`config.mk`:
```
export PLATFORM = ihp-sg13g2
export DESIGN_NAME = axis_adc_multich_flat
export DESIGN_NICKNAME = d
export VERILOG_FILES = /design/src/rtl/axis_adc_pkg.sv /design/src/rtl/axis_adc_multich_if.sv /design/src/rtl/axis_adc_lane.sv /design/src/rtl/axis_adc_multich.sv /design/src/flat_wrapper.sv
export SDC_FILE = /design/constraint.sdc
export NUM_CORES = 1
export LEC_CHECK = 0
export ABC_AREA = 1
export BUFFER_PORTS_ARGS = -buffer_cell sg13g2_buf_2
export CORE_ASPECT_RATIO = 1.1
export CORE_MARGIN = 18
export CORE_UTILIZATION = 60
export CTS_BUF_LIST = sg13g2_buf_4
export CTS_CLUSTER_DIAMETER = 150
export DETAILED_ROUTE_END_ITERATION = 10
export PLACE_DENSITY = 0.83
export SYNTH_ARGS = -nofsm -noshare
export SYNTH_HDL_FRONTEND = slang
export SYNTH_SLANG_ARGS = --single-unit
```
`constraint.sdc`:
```
create_clock -name aclk -period 4.05 [get_ports aclk]
set_clock_uncertainty 0.2 [all_clocks]
set_input_delay 0.405 -clock aclk [delete_from_list [all_inputs] [get_ports aclk]]
set_output_delay 0.405 -clock aclk [all_outputs]
set_load 0.02 [all_outputs]
```
`src/rtl/axis_adc_pkg.sv`:
```
// axis_adc_pkg: lane width, sample decode and decimation clamp shared by the ADC front end
package axis_adc_pkg;
  localparam int LANE_W = 16;
  function automatic logic [LANE_W-1:0] decode(input logic [LANE_W-1:0] raw, input int w,
                                               input logic derand, input logic offset_bin);
    logic [LANE_W-1:0] v;
    v = raw;
    for (int i = 1; i < LANE_W; i++) if (derand && i < w) v[4'(i)] = raw[4'(i)] ^ raw[0];
    if (offset_bin) v[4'(w-1)] = ~v[4'(w-1)];
    for (int i = 0; i < LANE_W; i++) if (i >= w) v[4'(i)] = v[4'(w-1)];
    return v;
  endfunction
  function automatic logic [3:0] clamp_d(input logic [3:0] d, input int max_d);
    return (int'(d) > max_d) ? 4'(max_d) : d;
  endfunction
endpackage

```
`src/rtl/axis_adc_multich_if.sv`:
```
// axis_adc_multich_if: AXI-Stream result bus carrying N_CH sign-extended 16-bit lanes
interface axis_adc_multich_if #(parameter int N_CH = 2) ();
  import axis_adc_pkg::*;
  logic tready;
  logic tvalid;
  logic [N_CH*LANE_W-1:0] tdata;
  modport master(input tready, output tvalid, output tdata);
  modport slave(output tready, input tvalid, input tdata);
endinterface

```
`src/rtl/axis_adc_lane.sv`:
```
// axis_adc_lane: one channel's decode, input register, window accumulator and averaging shift
module axis_adc_lane
  import axis_adc_pkg::*;
#(
  parameter int W = 14,
  parameter int A = 22
) (
  input  logic              aclk,
  input  logic              areset,
  input  logic              derand,
  input  logic              offset_bin,
  input  logic              first,
  input  logic [3:0]        shift,
  input  logic [W-1:0]      dat,
  output logic [LANE_W-1:0] res
);
  logic signed [W-1:0] in_q;
  logic signed [A-1:0] acc;
  always_ff @(posedge aclk or posedge areset)
    if (areset) begin
      in_q <= '0;
      acc  <= '0;
    end else begin
      in_q <= W'(decode(LANE_W'(dat), W, derand, offset_bin));
      acc  <= first ? A'(in_q) : acc + A'(in_q);
    end
  // arithmetic shift floors toward -inf, giving the block average
  assign res = LANE_W'(acc >>> shift);
endmodule

```
`src/rtl/axis_adc_multich.sv`:
```
// axis_adc_multich: N_CH ADC capture with optional 2^D block averaging onto an AXI-Stream master
module axis_adc_multich
  import axis_adc_pkg::*;
#(
  parameter int ADC_DATA_WIDTH = 14,
  parameter int N_CH = 2,
  parameter int MAX_LOG2_DEC = 8
) (
  input  logic                           aclk,
  input  logic                           areset,
  input  logic                           cfg_derand,
  input  logic                           cfg_offset_bin,
  input  logic [3:0]                     cfg_log2_dec,
  input  logic [N_CH*ADC_DATA_WIDTH-1:0] adc_dat,
  output logic                           adc_csn,
  axis_adc_multich_if.master             m_axis,
  output logic [31:0]                    sts_overflow_cnt
);
  localparam int CW = MAX_LOG2_DEC + 1;
  logic [CW-1:0] cnt;
  logic [3:0] d_cur, d1, d2;
  logic first1, last1, done2, last, load;
  logic [N_CH*LANE_W-1:0] res;
  assign adc_csn = 1'b1;
  // D is only re-read at window start; otherwise the window keeps its latched value
  always_comb begin
    d_cur = (cnt == '0) ? clamp_d(cfg_log2_dec, MAX_LOG2_DEC) : d1;
    last  = cnt == (CW'(1) << d_cur) - CW'(1);
    load  = done2 && (!m_axis.tvalid || m_axis.tready);
  end
  // control flags travel alongside the samples: stage 1 with the input register, stage 2 with the accumulator
  always_ff @(posedge aclk or posedge areset)
    if (areset) begin
      cnt    <= '0;
      d1     <= '0;
      d2     <= '0;
      first1 <= 1'b0;
      last1  <= 1'b0;
      done2  <= 1'b0;
    end else begin
      cnt    <= last ? '0 : cnt + 1'b1;
      d1     <= d_cur;
      first1 <= cnt == '0;
      last1  <= last;
      done2  <= last1;
      d2     <= d1;
    end
  for (genvar c = 0; c < N_CH; c++) begin : g_lane
    axis_adc_lane #(.W(ADC_DATA_WIDTH), .A(ADC_DATA_WIDTH + MAX_LOG2_DEC)) u_lane (
      .aclk      (aclk),
      .areset    (areset),
      .derand    (cfg_derand),
      .offset_bin(cfg_offset_bin),
      .first     (first1),
      .shift     (d2),
      .dat       (adc_dat[c*ADC_DATA_WIDTH +: ADC_DATA_WIDTH]),
      .res       (res[c*LANE_W +: LANE_W])
    );
  end
  always_ff @(posedge aclk or posedge areset)
    if (areset) begin
      m_axis.tvalid    <= 1'b0;
      m_axis.tdata     <= '0;
      sts_overflow_cnt <= '0;
    end else begin
      if (load) begin
        m_axis.tvalid <= 1'b1;
        m_axis.tdata  <= res;
      end else if (m_axis.tready) m_axis.tvalid <= 1'b0;
      if (done2 && m_axis.tvalid && !m_axis.tready && sts_overflow_cnt != '1)
        sts_overflow_cnt <= sts_overflow_cnt + 1'b1;
    end
endmodule

```
`src/flat_wrapper.sv`:
```
// flat-port wrapper written by rule: the top's interface ports become plain ports
module axis_adc_multich_flat import axis_adc_pkg::*;
#(
  parameter int ADC_DATA_WIDTH = 14,
  parameter int N_CH = 2,
  parameter int MAX_LOG2_DEC = 8
)
  (aclk, areset, cfg_derand, cfg_offset_bin, cfg_log2_dec, adc_dat, adc_csn, sts_overflow_cnt, m_axis_tready, m_axis_tvalid, m_axis_tdata);
  axis_adc_multich_if #(.N_CH(N_CH)) m_axis_i ();
  input  logic aclk;
  input  logic areset;
  input  logic cfg_derand;
  input  logic cfg_offset_bin;
  input  logic [3:0] cfg_log2_dec;
  input  logic [N_CH*ADC_DATA_WIDTH-1:0] adc_dat;
  output logic adc_csn;
  output logic [31:0] sts_overflow_cnt;
  input wire logic [$bits(m_axis_i.tready)-1:0] m_axis_tready;
  output wire logic [$bits(m_axis_i.tvalid)-1:0] m_axis_tvalid;
  output wire logic [$bits(m_axis_i.tdata)-1:0] m_axis_tdata;
  assign m_axis_i.tready = m_axis_tready;
  assign m_axis_tvalid = m_axis_i.tvalid;
  assign m_axis_tdata = m_axis_i.tdata;
  axis_adc_multich #(.ADC_DATA_WIDTH(ADC_DATA_WIDTH), .N_CH(N_CH), .MAX_LOG2_DEC(MAX_LOG2_DEC)) u_core (.aclk(aclk), .areset(areset), .cfg_derand(cfg_derand), .cfg_offset_bin(cfg_offset_bin), .cfg_log2_dec(cfg_log2_dec), .adc_dat(adc_dat), .adc_csn(adc_csn), .m_axis(m_axis_i), .sts_overflow_cnt(sts_overflow_cnt));
endmodule
```
[Word-level counts from Yosys, hierarchy flattened]
Index checks and enable logic that the tools add are counted.
Word-level totals
  register bits: 157
  bits in latches: 0
  bits in writable memories: 0
  ROM bits: 0
  input bits: 37
  word-level logic and storage cells: 68
  memories kept: 0
Cells by class
  add/sub/neg operators: 5
  multiply operators: 0
  divide/modulo/power cells: 0
  magnitude comparators: 1
  equality and inequality tests: 2
  shift operators: 3
  multiplexer cells: 21
  bitwise logic cells: 14
  reductions and logical operators: 9
Operator list (count)
  adder 22 x 14 -> 22 bit: 2
  two-way mux 22 bit: 2
  >>> shifter 22 x 4 -> 16 bit: 2
  adder 32 x 1 -> 32 bit (second input constant): 1
  != test 32 bit (second input constant): 1
  two-way mux 1 bit: 16
  bitwise XOR 1 bit: 14
  adder 9 x 1 -> 9 bit (second input constant): 1
  == test 9 bit: 1
  logical NOT 9 bit: 1
  two-way mux 9 bit: 1
  << shifter 1 x 4 -> 9 bit (first input constant): 1
  subtractor 9 x 1 -> 9 bit (second input constant): 1
  two-way mux 4 bit: 2
  greater-than comparator 4 bit (second input constant): 1
  logical AND 1 bit: 4
  logical NOT 1 bit: 2
  nonzero test 2 bit: 1
  logical OR 1 bit: 1

[Depth between registers and ports, before layout]
Gate-level depths: netlist of run 1.
  word-level depth: 7
  mapped depth: 24
  mapped depth without buffers: 24

[Modules after synthesis]
From an unflattened synthesis of run 1, not the netlist that was laid out.
Unflattened totals
  cell total of the unflattened synthesis: 1269
  area, all modules: 17951.2 µm²
Modules (own cells, without submodules)
  axis_adc_lane: instances 2, cells each 432, area each 5236.2 µm²
  axis_adc_multich: instances 1, cells each 405, area each 7478.9 µm²

[Worst setup path before layout of run 1]
No wires, ideal clock.
  path kind: flip-flop to flip-flop
  start: register u_core.sts_overflow_cnt[0]
  end: register u_core.sts_overflow_cnt[1]
  library setup time: 0.122 ns
  arrival time: 2.121 ns
  required time: 3.728 ns
  slack: 1.607 ns
  stages on the path, launching flop included: 22
  buffers on the path: 1
  period minus slack after synthesis: 2.443 ns
  path through: dfrbpq_1 nand3_1 nor3_2 nand2_1 nor2b_2 nand2_2 nor4_2 nand2_1 nor2b_2 nand2_2 nor2_2 nand3_1 nor3_2 nand3_1 nor2b_2 and2_2 nand3_1 nor2_2 a21oi_2 buf_4 nand3_1 nor2b_1
On the way
  word-level cells in the longest chain between the ends: 2
  elaborated cells on any way between the ends: 3
RTL lines
  start, declared: line axis_adc_multich.sv:17  | output logic [31:0] sts_overflow_cnt
  start signal, assigned: line axis_adc_multich.sv:71  | sts_overflow_cnt <= sts_overflow_cnt + 1'b1;
  branches (longest 2 deep; another with adder 32 x 1 -> 32 bit)
Parallel ways; which one is timed is not known.
A chain may end at the register's enable or synchronous reset.

[Final worst setup path of run 1]
  start: register u_core.sts_overflow_cnt[0]
  end: register u_core.sts_overflow_cnt[15]
The elaborated chain is that of the path after synthesis.

==> key figures, run 1 <==
Outcome
  • Status: complete, but fails checks
  • Failing checks: max-fanout violations

Timing
  • Final hold vios: 0
  • Tcrit/Tclk final: 0.6963
  • Setup TNS: 0 ns
  • Maximum clock frequency: 354.6 MHz
  • Max-fanout violation count: 1
  • Worst-margin pin slew: 0.2971 ns
  • Rel. slew slack: 0.8815
  • Min Tclk post-route: 2.820 ns
  • Setup ws final: ~1.2 ns
  • RSZ-0062 raised after global routing: false
  • Slew Limit Fails: 0
  • Final setup viols: 0

Clock network
  • Number of CTS-inserted buffers: 49
  • CTS tree: done
  • CTS Root Cell: buf_4
  • Worst-path clk slew: 0.05 ns
  • Gates resized, CTS repair: 0
  • # H-tree levels: 5
  • Clock Latency Late Sink: between 0.3 and 0.4 ns
  • TritonCTS Sinks: between 150 and 200
  • Post-CTS Setup Bufs: 0
  • Longest Clk Path Bufs: 3

Layout
  • Fraction of layout cells with a size suffix above 1: 0.1138
  • Filler Cell Count: 1,385
  • Nets@finish: 1,486
  • Layout area overhead: 14.22%
  • Multi-input logic area: 7980 um^2
  • Final Instance Count excl. Fillers: between 1k and 1.5k
  • Antenna Cells: 0
  • Design Area, Final: between 15,000 and 20,000 um^2
  • Post-route core utilization: 0.6955
  • Register Area: 7691 um^2

Critical path
  • Req. time, crit path: 4.11 ns
  • Worst EP arrival: ~2.9 ns
  • Worst r2r path cells: 22
  • Worst reg2reg setup slack: 1.23 ns
  • Worst Setup Start Kind: flop
  • Crit-path max FO: 7
  • Critical path endpoint category: flop
  • Crit Path Category: reg2reg
  • Reg2reg start: u_core.sts_overflow_cnt[0]
  • R2r endpoint: u_core.sts_overflow_cnt[15]

Placed design
  • Dpl cell area: between 15,000 and 20,000 um^2
  • GPL Wtd Cong: 0.5453
  • DP HPWL: between 20 and 25 mm
  • Port Buffers: 100
  • Placed Cells: 1,368
  • Dpl ws: 1.260 ns

Global route
  • Grt total ovfl: 0
  • Global Route Usage Sum: 0.09935
  • First-pass GRT wire length: 50.09 mm
  • Vias in the first global route: 8,423
  • Antenna violations before repair: 0
  • Largest net degree at the start of global routing: 17

Worst hold path
  • Hold EP: u_core.d2[2]
  • Worst hold stages: 0
  • Hold crit path type: reg2reg
  • Hold Crit Start: u_core.d1[2]

Floorplanning
  • Core Region: 27,710 um^2
  • Die height: 211.9 um
  • TAP cells: 0
  • Io pins: 103
  • Initial Util: 0.6090
  • Die area: 41,510 um^2
  • Rows: 46
  • Die Span X: 195.9 um

Yosys
  • Post-synthesis cell count: roughly 1.2k
  • Mapped Nets: 1,266
  • Cell variety after synth: 34
  • Cell taking the most area after synthesis: dfrbpq_1
  • Syn Area/Cell: 13.73 um^2
  • Top cells by area, synth: dfrbpq_1 46%, nand2_1 10%, o21ai_1 7.5%
  • Seq/Total Area, Yosys: 0.4558
  • Cell area after synthesis: 16,870 um^2
  • Ys Warns: 1
  • Yosys reg bits: 157
  • Synth top area share: 0.4558

Power
  • Static leakage: 634.0 nW
  • Maximum VDD drop: 30.14 mV
  • PwrDens: 319.6 nW/um^2

Drt
  • Final wirelength: 30.75 mm
  • Vias per cell: 5.873
  • WL Metal3: 13.30 mm
  • 1st-pass router iterations: 4
  • Vias: about 8.5k
  • WL Metal2: approximately 16 mm
  • Routed len/inst: 21.20 um
  • Routed Metal4 length: 1.337 mm
  • Detail Route Antenna Nets: 0
  • DRT iter0 DRCs: ~550
  • Drc violations: 0

Run
  • Max-cap violation count: 0
==> registers in the layout, summed over array words and instances (netlist names) <==
name and count:
u_core.g_lane.u_lane.acc 44, u_core.m_axis.tdata 32, u_core.sts_overflow_cnt 32, u_core.g_lane.u_lane.in_q 28, u_core.cnt 9, u_core.d1 4, u_core.d2 4, u_core.done2 1
u_core.first1 1, u_core.last1 1, u_core.m_axis.tvalid 1
==> cells in the mapped netlist, drive strengths merged <==
| cell type | instances |
|---|---|
| a21o | 13 |
| nand3 | 60 |
| nor3 | 18 |
| tiehi | 1 |
| nand2b | 56 |
| o21ai | 139 |
| and2 | 5 |
| a21oi | 97 |
| xnor2 | 53 |
| a221oi | 4 |
| buf | 56 |
| nor4 | 2 |
| and3 | 1 |
| nor2b | 23 |
| nand2 | 244 |
| nand4 | 9 |
| a22oi | 16 |
| nor2 | 98 |
| nand3b | 2 |
| mux2 | 7 |
| dfrbpq | 157 |
| inv | 143 |
| xor2 | 25 |
==> layout by cell type, fill, tap and decap left out, types with 2 or more instances in the layout <==
| cell | netlist | layout |
|---|---|---|
| buf_2 | 1 | 100 |
| xor2_1 | 25 | 25 |
| nor2_1 | 96 | 96 |
| nand3_1 | 60 | 60 |
| nor3_1 | 16 | 16 |
| nand4_1 | 9 | 9 |
| o21ai_1 | 139 | 139 |
| buf_1 | 54 | 95 |
| xnor2_1 | 53 | 53 |
| nor2_2 | 2 | 2 |
| nor2b_2 | 3 | 3 |
| and2_1 | 4 | 4 |
| mux2_1 | 7 | 7 |
| nand2b_2 | 2 | 2 |
| dfrbpq_1 | 157 | 157 |
| a22oi_1 | 16 | 16 |
| nor3_2 | 2 | 2 |
| nor2b_1 | 20 | 20 |
| nand2b_1 | 54 | 54 |
| inv_1 | 142 | 145 |
| a21oi_1 | 96 | 96 |
| nand2_1 | 241 | 241 |
| nand2_2 | 3 | 3 |
| a221oi_1 | 4 | 4 |
| a21o_1 | 13 | 13 |
| dlygate4sd3_1 | 0 | 30 |
| buf_4 | 1 | 49 |
| nand3b_1 | 2 | 2 |
==> how the worst max path moves through the flow <==
stage                               start                          end  cells after the start
6_report       u_core.sts_overflow_cnt[0]  u_core.sts_overflow_cnt[15]                     22
5_1_grt        u_core.sts_overflow_cnt[0]  u_core.sts_overflow_cnt[15]                     22
4_1_cts        u_core.sts_overflow_cnt[0]  u_core.sts_overflow_cnt[15]                     22
3_5_place_dp   u_core.sts_overflow_cnt[0]   u_core.sts_overflow_cnt[4]                     22
3_3_place_gp   u_core.sts_overflow_cnt[0]  u_core.sts_overflow_cnt[16]                     23
2_1_floorplan                      areset                u_core.cnt[0]                      1
==> report_power, final <==
part | internal (W) | switching (W)
combinational | 0.000948 | 0.00146
sequential | 0.00268 | 0.000238
clock | 0.000444 | 0.000386
total | 0.00407 | 0.00209
==> stage by stage <==
stage                     total power, W  hold WS, ns
after floorplan                 0.004694     -0.01642
after global placement          0.005218     -0.01492
after detailed placement        0.005286    -0.007093
after CTS                       0.006136      0.01791
after global routing            0.006561      0.02902
final                           0.006160      0.01558
==> cell families after synthesis <==
group / after synthesis / synth area share
and+or+nand+nor: 518 / 0.2475
AOI/OAI and AO/OA: 269 / 0.1507
buffers and inverters: 199 / 0.07086
DFF: 157 / 0.4558
xor gates and xnor gates: 78 / 0.06710
muxes: 7 / 0.007527
other: 1 / 0.0004301
==> metal layers <==
layer / global-route usage / vias up / part of all wire
Metal1: - / 4526 / -
Metal2: 0.2615 / 3728 / 0.52
Metal3: 0.1488 / 262 / 0.43
Metal4: 0.0006452 / 0 / 0.043
Metal5: 0 / - / 0
==> worst max-delay path: stages (launching register included) <==
cell and delay, ns:
dfrbpq_1 0.23, nand3_1 0.14, nor3_2 0.14, nand2_1 0.09, nor2b_2 0.07, nand2_2 0.07, nor4_2 0.15, nand2_1 0.10
nor2b_2 0.08, nand2_2 0.06, nor2_2 0.08, nand3_1 0.12, nor3_2 0.10, nand3_1 0.12, nor2b_2 0.07, and2_2 0.13
nand3_1 0.12, nor2_2 0.09, a21oi_2 0.12, buf_1 0.17, inv_2 0.06, nor2_1 0.07, xor2_1 0.10
==> area by class of cell <==
class	count	area share
multi-input cells	872	0.4140
flip-flops and latches	157	0.3991
repair buffers	225	0.1083
inverters	143	0.04048
clock buffers	49	0.03690
clock inverters	3	0.0008473
tie cells	1	0.0003766
==> what timing repair did <==
action	CTS	global route
endpoints found under the setup margin	0	0
endpoints found under the hold margin	29	1
hold buffers	29	1
Power figures use the tool's default switching activity.
==> inputs of run 2 (changes only) <==
==> constraint.sdc (replaced) <==
create_clock -name aclk -period 2.8 [get_ports aclk]
set_clock_uncertainty 0.2 [all_clocks]
set_input_delay 0.28 -clock aclk [delete_from_list [all_inputs] [get_ports aclk]]
set_output_delay 0.28 -clock aclk [all_outputs]
set_load 0.02 [all_outputs]
==> key figures, run 2 (synthesized netlist as in run 1, its figures left out) <==
Global route
  • First-pass GRT wire length: around 51 mm
  • Largest net degree at the start of global routing: 17
  • Grt Metal4 use: 0.003978
  • Global Route Usage Sum: 0.1023
  • Grt peak-use layer: Metal2
  • Grt Metal3 use: 0.1555
  • Vias in the first global route: 8,551
  • Antenna violations before repair: 0
  • GR Metal2 Demand/Resource: 0.2631
  • Grt total ovfl: 0

Clock network
  • Clock Latency Late Sink: 0.39 ns
  • Number of CTS-inserted buffers: 49
  • CTS tree: done
  • # H-tree levels: 5
  • Worst-path clk slew: ~0.04 ns
  • Longest Clk Path Bufs: 3
  • TritonCTS Sinks: 157
  • CTS Root Cell: buf_4

Drt
  • Routed Metal4 length: 1.700 mm
  • 1st-pass router iterations: 5
  • Final wirelength: about 32 mm
  • Drc violations: 0
  • WL Metal2: roughly 17 mm
  • Vias per cell: 5.942
  • Vias: 8,669
  • WL Metal3: 13.52 mm
  • Routed len/inst: roughly 22 um
  • Detail Route Antenna Nets: 0
  • DRT iter0 DRCs: 563

Timing
  • Maximum clock frequency: 364.8 MHz
  • Worst hold slack: -0.0009433 ns
  • Slew Limit Fails: 0
  • Final hold vios: 1
  • Tcrit/Tclk final: 0.9791
  • Min Tclk post-route: 2.741 ns
  • Max-fanout violation count: 1
  • Worst-margin pin slew: slightly above 0.4 ns
  • Rel. slew slack: 0.8343
  • Final setup viols: 0
  • Setup ws final: 0.05860 ns

Layout
  • Largest register by flop count: u_core.g_lane.u_lane.acc
  • Commonest non-fill, non-tap cells in the layout: 240 x nand2_1, 154 x dfrbpq_1, 144 x inv_1
  • Layout area overhead: 15.05%
  • Fraction of layout cells with a size suffix above 1: 0.1227
  • Final Instance Count excl. Fillers: between 1k and 1.5k
  • Nets@finish: 1,495
  • Max reg flops: 44
  • Commonest non-fill, non-tap cell in the layout: nand2_1
  • Filler Cell Count: 1,326
  • Largest registers: u_core.g_lane.u_lane.acc x44, u_core.m_axis.tdata x32, u_core.sts_overflow_cnt x32
  • Antenna Cells: 0
  • Post-route core utilization: 0.7006

Critical path
  • Most used cell, CP: nand3_1
  • Crit Path Category: reg2reg
  • CP bufs+invs: 2
  • Cell Chain, Critical Path: nand3_1 > nor3_2 > nand2_2 > nor2b_2 > nand2_2 > nor4_2 > nand2_1 > nor2b_2 > nand2_2 > nor2_2 > nand3_1 > nor3_2 > nand3_1 > nor2b_2 > and2_2 > nand3_1 > nor2_2 > a21oi_2 > buf_4 > buf_4 > nand3_1 > nor2b_1
  • Worst EP arrival: 2.81 ns
  • Crit-path max FO: 6
  • Req. time, crit path: 2.87 ns
  • Critical path endpoint category: flop
  • Slowest-stage cell, CP: dfrbpq_2
  • Max incr delay on CP: around 0.21 ns
  • Worst Setup Start Kind: flop
  • CP top delay family: simple AND/OR/NAND/NOR gates

Floorplanning
  • Io pins: 103
  • Die area: 41,510 um^2
  • TAP cells: 0
  • Rows: 46
  • Die height: 211.9 um
  • Initial Util: 0.6090
  • Die Span X: slightly below 200 um
  • Core Region: 27,710 um^2

Power
  • Internal cell power: 0.005891 W
  • Maximum VDD drop: 10.13 mV
  • PwrDens: ~460 nW/um^2
  • Static leakage: 636.6 nW
  • Combinational Power Share: 0.392
  • Sw Share: 0.3404
  • Clock Power Share: 0.134
  • Switching pwr: about 0.0030 W
  • Sequential share of power: 0.474

Placed design
  • DP HPWL: 24.67 mm
  • Placed Cells: ~1.4k
  • Port Buffers: 100
  • GPL Wtd Cong: 0.5603
  • Dpl ws: -0.07301 ns

Worst hold path
  • Hold crit path type: reg2reg

Outcome
  • Failing checks: negative hold slack, max-fanout violations
  • Status: complete, but fails checks

Run
  • Max-cap violation count: 0
-- run 2: path summary, 6_finish.rpt --
check                                            from                             end  slack, ns  cells past startpoint
hold / removal                           u_core.last1                    u_core.done2    -0.0009                      0
hold reg to reg                          u_core.last1                    u_core.done2    -0.0009                      0
max in group asynchronous                      areset         u_core.m_axis.tdata[19]       1.66                      5
min in group asynchronous                      areset  u_core.g_lane[1].u_lane.acc[9]       0.12                      3
setup / recovery           u_core.sts_overflow_cnt[1]      u_core.sts_overflow_cnt[5]       0.06                     22
setup reg to reg           u_core.sts_overflow_cnt[1]      u_core.sts_overflow_cnt[5]       0.06                     22
-- run 2: through the flow --
stage	hold slack, ns	power, W	cell area (um^2)	setup TNS [ns]
global route	0.006101	0.009524	19410	-1.329
finish	-0.0009433	0.008933	19410	0
detailed placement	-0.01024	0.007669	18050	-0.1833
floorplan	-0.01642	0.006773	16880	0
CTS	0.0001855	0.008898	19330	0
global placement	-0.01430	0.007552	18050	0
-- run 2: power groups by stage --
stage / logic [W] / clock network, W / registers (W)
2_1_floorplan: 0.00254 / 0 / 0.00423
3_3_place_gp: 0.00330 / 0 / 0.00425
3_5_place_dp: 0.00340 / 0 / 0.00427
4_1_cts: 0.00345 / 0.00121 / 0.00424
5_1_grt: 0.00392 / 0.00131 / 0.00429
6_report: 0.00350 / 0.00120 / 0.00423
-- run 2: area by class of cell --
class	count	area (um^2)	share of cell area
Timing Repair Buffer	234	2203	0.1135
Tie cell	1	7.258	0.0003738
Clock buffer	49	711.2	0.03664
Sequential cell	157	7697	0.3964
Inverter	143	782.0	0.04028
Clock inverter	3	16.33	0.0008411
Multi-Input combinational cell	872	7998	0.4120
-- run 2: timing repair --
item / 4_1_cts / 5_1_grt
gates resized for setup: 2 / 7
pin swaps: 4 / 7
endpoints found under the hold margin: 32 / 0
setup endpoints to repair: 18 / 31
hold buffers: 32 / 0
setup buffers: 3 / 9
-- run 2: worst reg2reg max path, stage delays in order (launching register included) --
cell	delay, ns
dfrbpq_2	0.21
nand3_1	0.15
nor3_2	0.14
nand2_2	0.09
nor2b_2	0.08
nand2_2	0.08
nor4_2	0.13
nand2_1	0.10
nor2b_2	0.08
nand2_2	0.07
nor2_2	0.08
nand3_1	0.12
nor3_2	0.09
nand3_1	0.12
nor2b_2	0.07
and2_2	0.13
nand3_1	0.12
nor2_2	0.10
a21oi_2	0.09
buf_4	0.11
buf_4	0.09
nand3_1	0.06
nor2b_1	0.10
-- run 2: per-layer routing --
layer,vias up,part of all wire
Metal5,-,0.00091
Metal4,6,0.053
Metal3,281,0.42
Metal2,3839,0.52
Metal1,4543,-
==> inputs of run 3 (changes only) <==
--- a/config.mk
+++ b/config.mk
@@ -13,7 +13,8 @@
 export CTS_BUF_LIST = sg13g2_buf_4
 export CTS_CLUSTER_DIAMETER = 150
 export DETAILED_ROUTE_END_ITERATION = 10
-export PLACE_DENSITY = 0.83
+export PLACE_DENSITY = 0.82
 export SYNTH_ARGS = -nofsm -noshare
 export SYNTH_HDL_FRONTEND = slang
+export SYNTH_HIERARCHICAL = 1
 export SYNTH_SLANG_ARGS = --single-unit
==> key figures, run 3 <==
Outcome
  • Status: complete, but fails checks
  • Failing checks: max-fanout violations

Layout
  • Largest register by flop count: u_core/g_lane.u_lane/acc
  • Largest registers: u_core/g_lane.u_lane/acc x44, u_core/m_axis.tdata x32, u_core/sts_overflow_cnt x32
  • Commonest non-fill, non-tap cells in the layout: 232 x nand2_1, 157 x dfrbpq_1, 140 x inv_1
  • Filler Cell Count: roughly 1.4k
  • Commonest non-fill, non-tap cell in the layout: nand2_1
  • Design Area, Final: 20,320 um^2
  • Layout area overhead: 13.18%
  • Post-route core utilization: 0.6946
  • Nets@finish: 1,538
  • Antenna Cells: 0
  • Max reg flops: 44
  • Fraction of layout cells with a size suffix above 1: 0.1738

Timing
  • Final hold vios: 0
  • Max-fanout violation count: 1
  • Rel. slew slack: 0.8304
  • Final setup viols: 0
  • Tcrit/Tclk final: 0.9276
  • Setup TNS: 0 ns
  • Slew Limit Fails: 0
  • Maximum clock frequency: roughly 390 MHz
  • Worst-margin pin slew: 0.4252 ns
  • Setup ws final: just over 0.2 ns
  • Min Tclk post-route: 2.597 ns

Drt
  • Drc violations: 0
  • Routed len/inst: 20.79 um
  • Detail Route Antenna Nets: 0
  • Vias per cell: 5.778
  • DRT iter0 DRCs: 426
  • Final wirelength: 31.23 mm
  • Vias: 8,679
  • 1st-pass router iterations: 4

Clock network
  • Clock Latency Late Sink: 0.40 ns
  • CTS tree: done
  • CTS Root Cell: buf_4
  • Number of CTS-inserted buffers: 49
  • TritonCTS Sinks: 157
  • Longest Clk Path Bufs: 3
  • Worst-path clk slew: 0.04 ns
  • # H-tree levels: 5

Yosys
  • Most frequent cell after synthesis: nand2_1
  • Synth top area share: 0.4285
  • Mapped Nets: 1,306
  • Post-synth top cells: 232 x nand2_1, 157 x dfrbpq_1, 137 x inv_1
  • Seq/Total Area, Yosys: 0.4285
  • Ys Warns: 6
  • Cell area after synthesis: 17,950 um^2
  • Cell taking the most area after synthesis: dfrbpq_1
  • Cell variety after synth: 31
  • Post-synthesis cell count: ~1.3k
  • Yosys reg bits: 157
  • Top cells by area, synth: dfrbpq_1 43%, nand2_1 9.4%, o21ai_1 6.2%
  • Syn Area/Cell: 14.15 um^2
  • Primary FF master, synth: dfrbpq_1

Floorplanning
  • Die area: 43,680 um^2
  • Initial Util: 0.6137
  • Core Region: 29,250 um^2
  • Die height: 217.4 um
  • Die Span X: approximately 200 um
  • Rows: 47
  • TAP cells: 0
  • Io pins: 103

Global route
  • Vias in the first global route: ~8.3k
  • First-pass GRT wire length: 50.52 mm
  • Global Route Usage Sum: 0.09471
  • Largest net degree at the start of global routing: 17
  • Grt total ovfl: 0
  • Antenna violations before repair: 0

Critical path
  • Crit Path Category: reg2reg
  • Crit-path max FO: 6
  • Worst EP arrival: 2.67 ns
  • Req. time, crit path: about 2.9 ns
  • Worst Setup Start Kind: flop
  • Critical path endpoint category: flop

Worst hold path
  • Hold crit path type: reg2reg

Power
  • Static leakage: roughly 680 nW
  • Maximum VDD drop: around 10 mV
  • PwrDens: 436.4 nW/um^2
  • Final Power: between 0.008 and 0.009 W

Placed design
  • DP HPWL: 24.19 mm
  • Port Buffers: 100
  • GPL Wtd Cong: just under 0.5
  • Dpl cell area: 18,970 um^2
  • Dpl ws: between 0.15 and 0.2 ns

Run
  • Max-cap violation count: 0
-- run 3: cell types whose count changed after synthesis, moves of 9 or more --
cell | previous run | this run
a21o_1 | 13 | 0
nor2b_1 | 20 | 9
nand2_2 | 3 | 89
nand2_1 | 241 | 232
o21ai_1 | 139 | 122
mux2_1 | 7 | 48
buf_1 | 54 | 36
nand3_1 | 60 | 45
-- run 3: cell families (layout without fill, tap and decap cells) --
group	count (synthesis)	count (layout)	synth area share
buf+inv	190	423	0.07682
mux	48	48	0.04852
xor+xnor	76	76	0.06145
simple gates	573	573	0.2694
flops	157	157	0.4285
other cells	1	1	0.0004043
compound gates	224	224	0.1150
-- run 3: metal layers --
metal   up-vias  wire, um  GRT usage
Metal5        -         2          0
Metal1     4672         -          -
Metal2     3787     17620     0.2507
Metal3      218     12480     0.1372
Metal4        2      1124   0.001372
-- run 3: power breakdown --
| group | switching (W) | internal [W] |
|---|---|---|
| registers | 0.000347 | 0.00387 |
| clock network | 0.000557 | 0.000642 |
| logic | 0.00203 | 0.00143 |
| total | 0.00293 | 0.00594 |
-- run 3: path summary, 6_finish.rpt --
check                                           start                               end  slack (ns)  cells after the start
hold / removal                           u_core/last1                      u_core/done2      0.0006                      0
min in group asynchronous                      areset  u_core/g_lane[0].u_lane/in_q[13]        0.37                      3
setup / recovery           u_core/sts_overflow_cnt[0]       u_core/sts_overflow_cnt[31]        0.20                     16
hold reg to reg                          u_core/last1                      u_core/done2      0.0006                      0
setup reg to reg           u_core/sts_overflow_cnt[0]       u_core/sts_overflow_cnt[31]        0.20                     16
max in group asynchronous                      areset       u_core/sts_overflow_cnt[12]        1.16                      6
-- run 3: stage by stage --
step,instances,hold WS [ns]
after global placement,1411,-0.01543
after CTS,1497,0.001670
after detailed placement,1411,-0.01155
final,1502,0.0006483
after global routing,1502,0.007346
after floorplan,1269,-0.01642
-- run 3: repair_timing --
item,4_1_cts,5_1_grt
endpoints found under the hold margin,36,0
setup buffers,0,5
hold buffers,34,0
resized for setup,0,3
setup endpoints to repair,0,29
-- run 3: final cells by class --
class	instances	area [um^2]	share of cell area
multi-input combinational	921	8892	0.4377
sequential	157	7691	0.3785
timing repair buffer	232	2239	0.1102
inverter	139	760.2	0.03742
clock buffer	49	711.2	0.03501
clock inverter	3	16.33	0.0008037
tie	1	7.258	0.0003572
-- run 3: critical path: stages (launching register included) --
cell	delay (ns)
dfrbpq_1	0.24
nand2_1	0.12
nor3_1	0.15
nand4_1	0.16
buf_2	0.13
nor3_1	0.12
nand4_1	0.17
nor3_1	0.15
nand4_1	0.12
buf_2	0.12
nor3_2	0.10
nand3_1	0.11
nor3_1	0.18
nand2_1	0.16
nor3_1	0.11
nand3_1	0.09
nand2_1	0.04
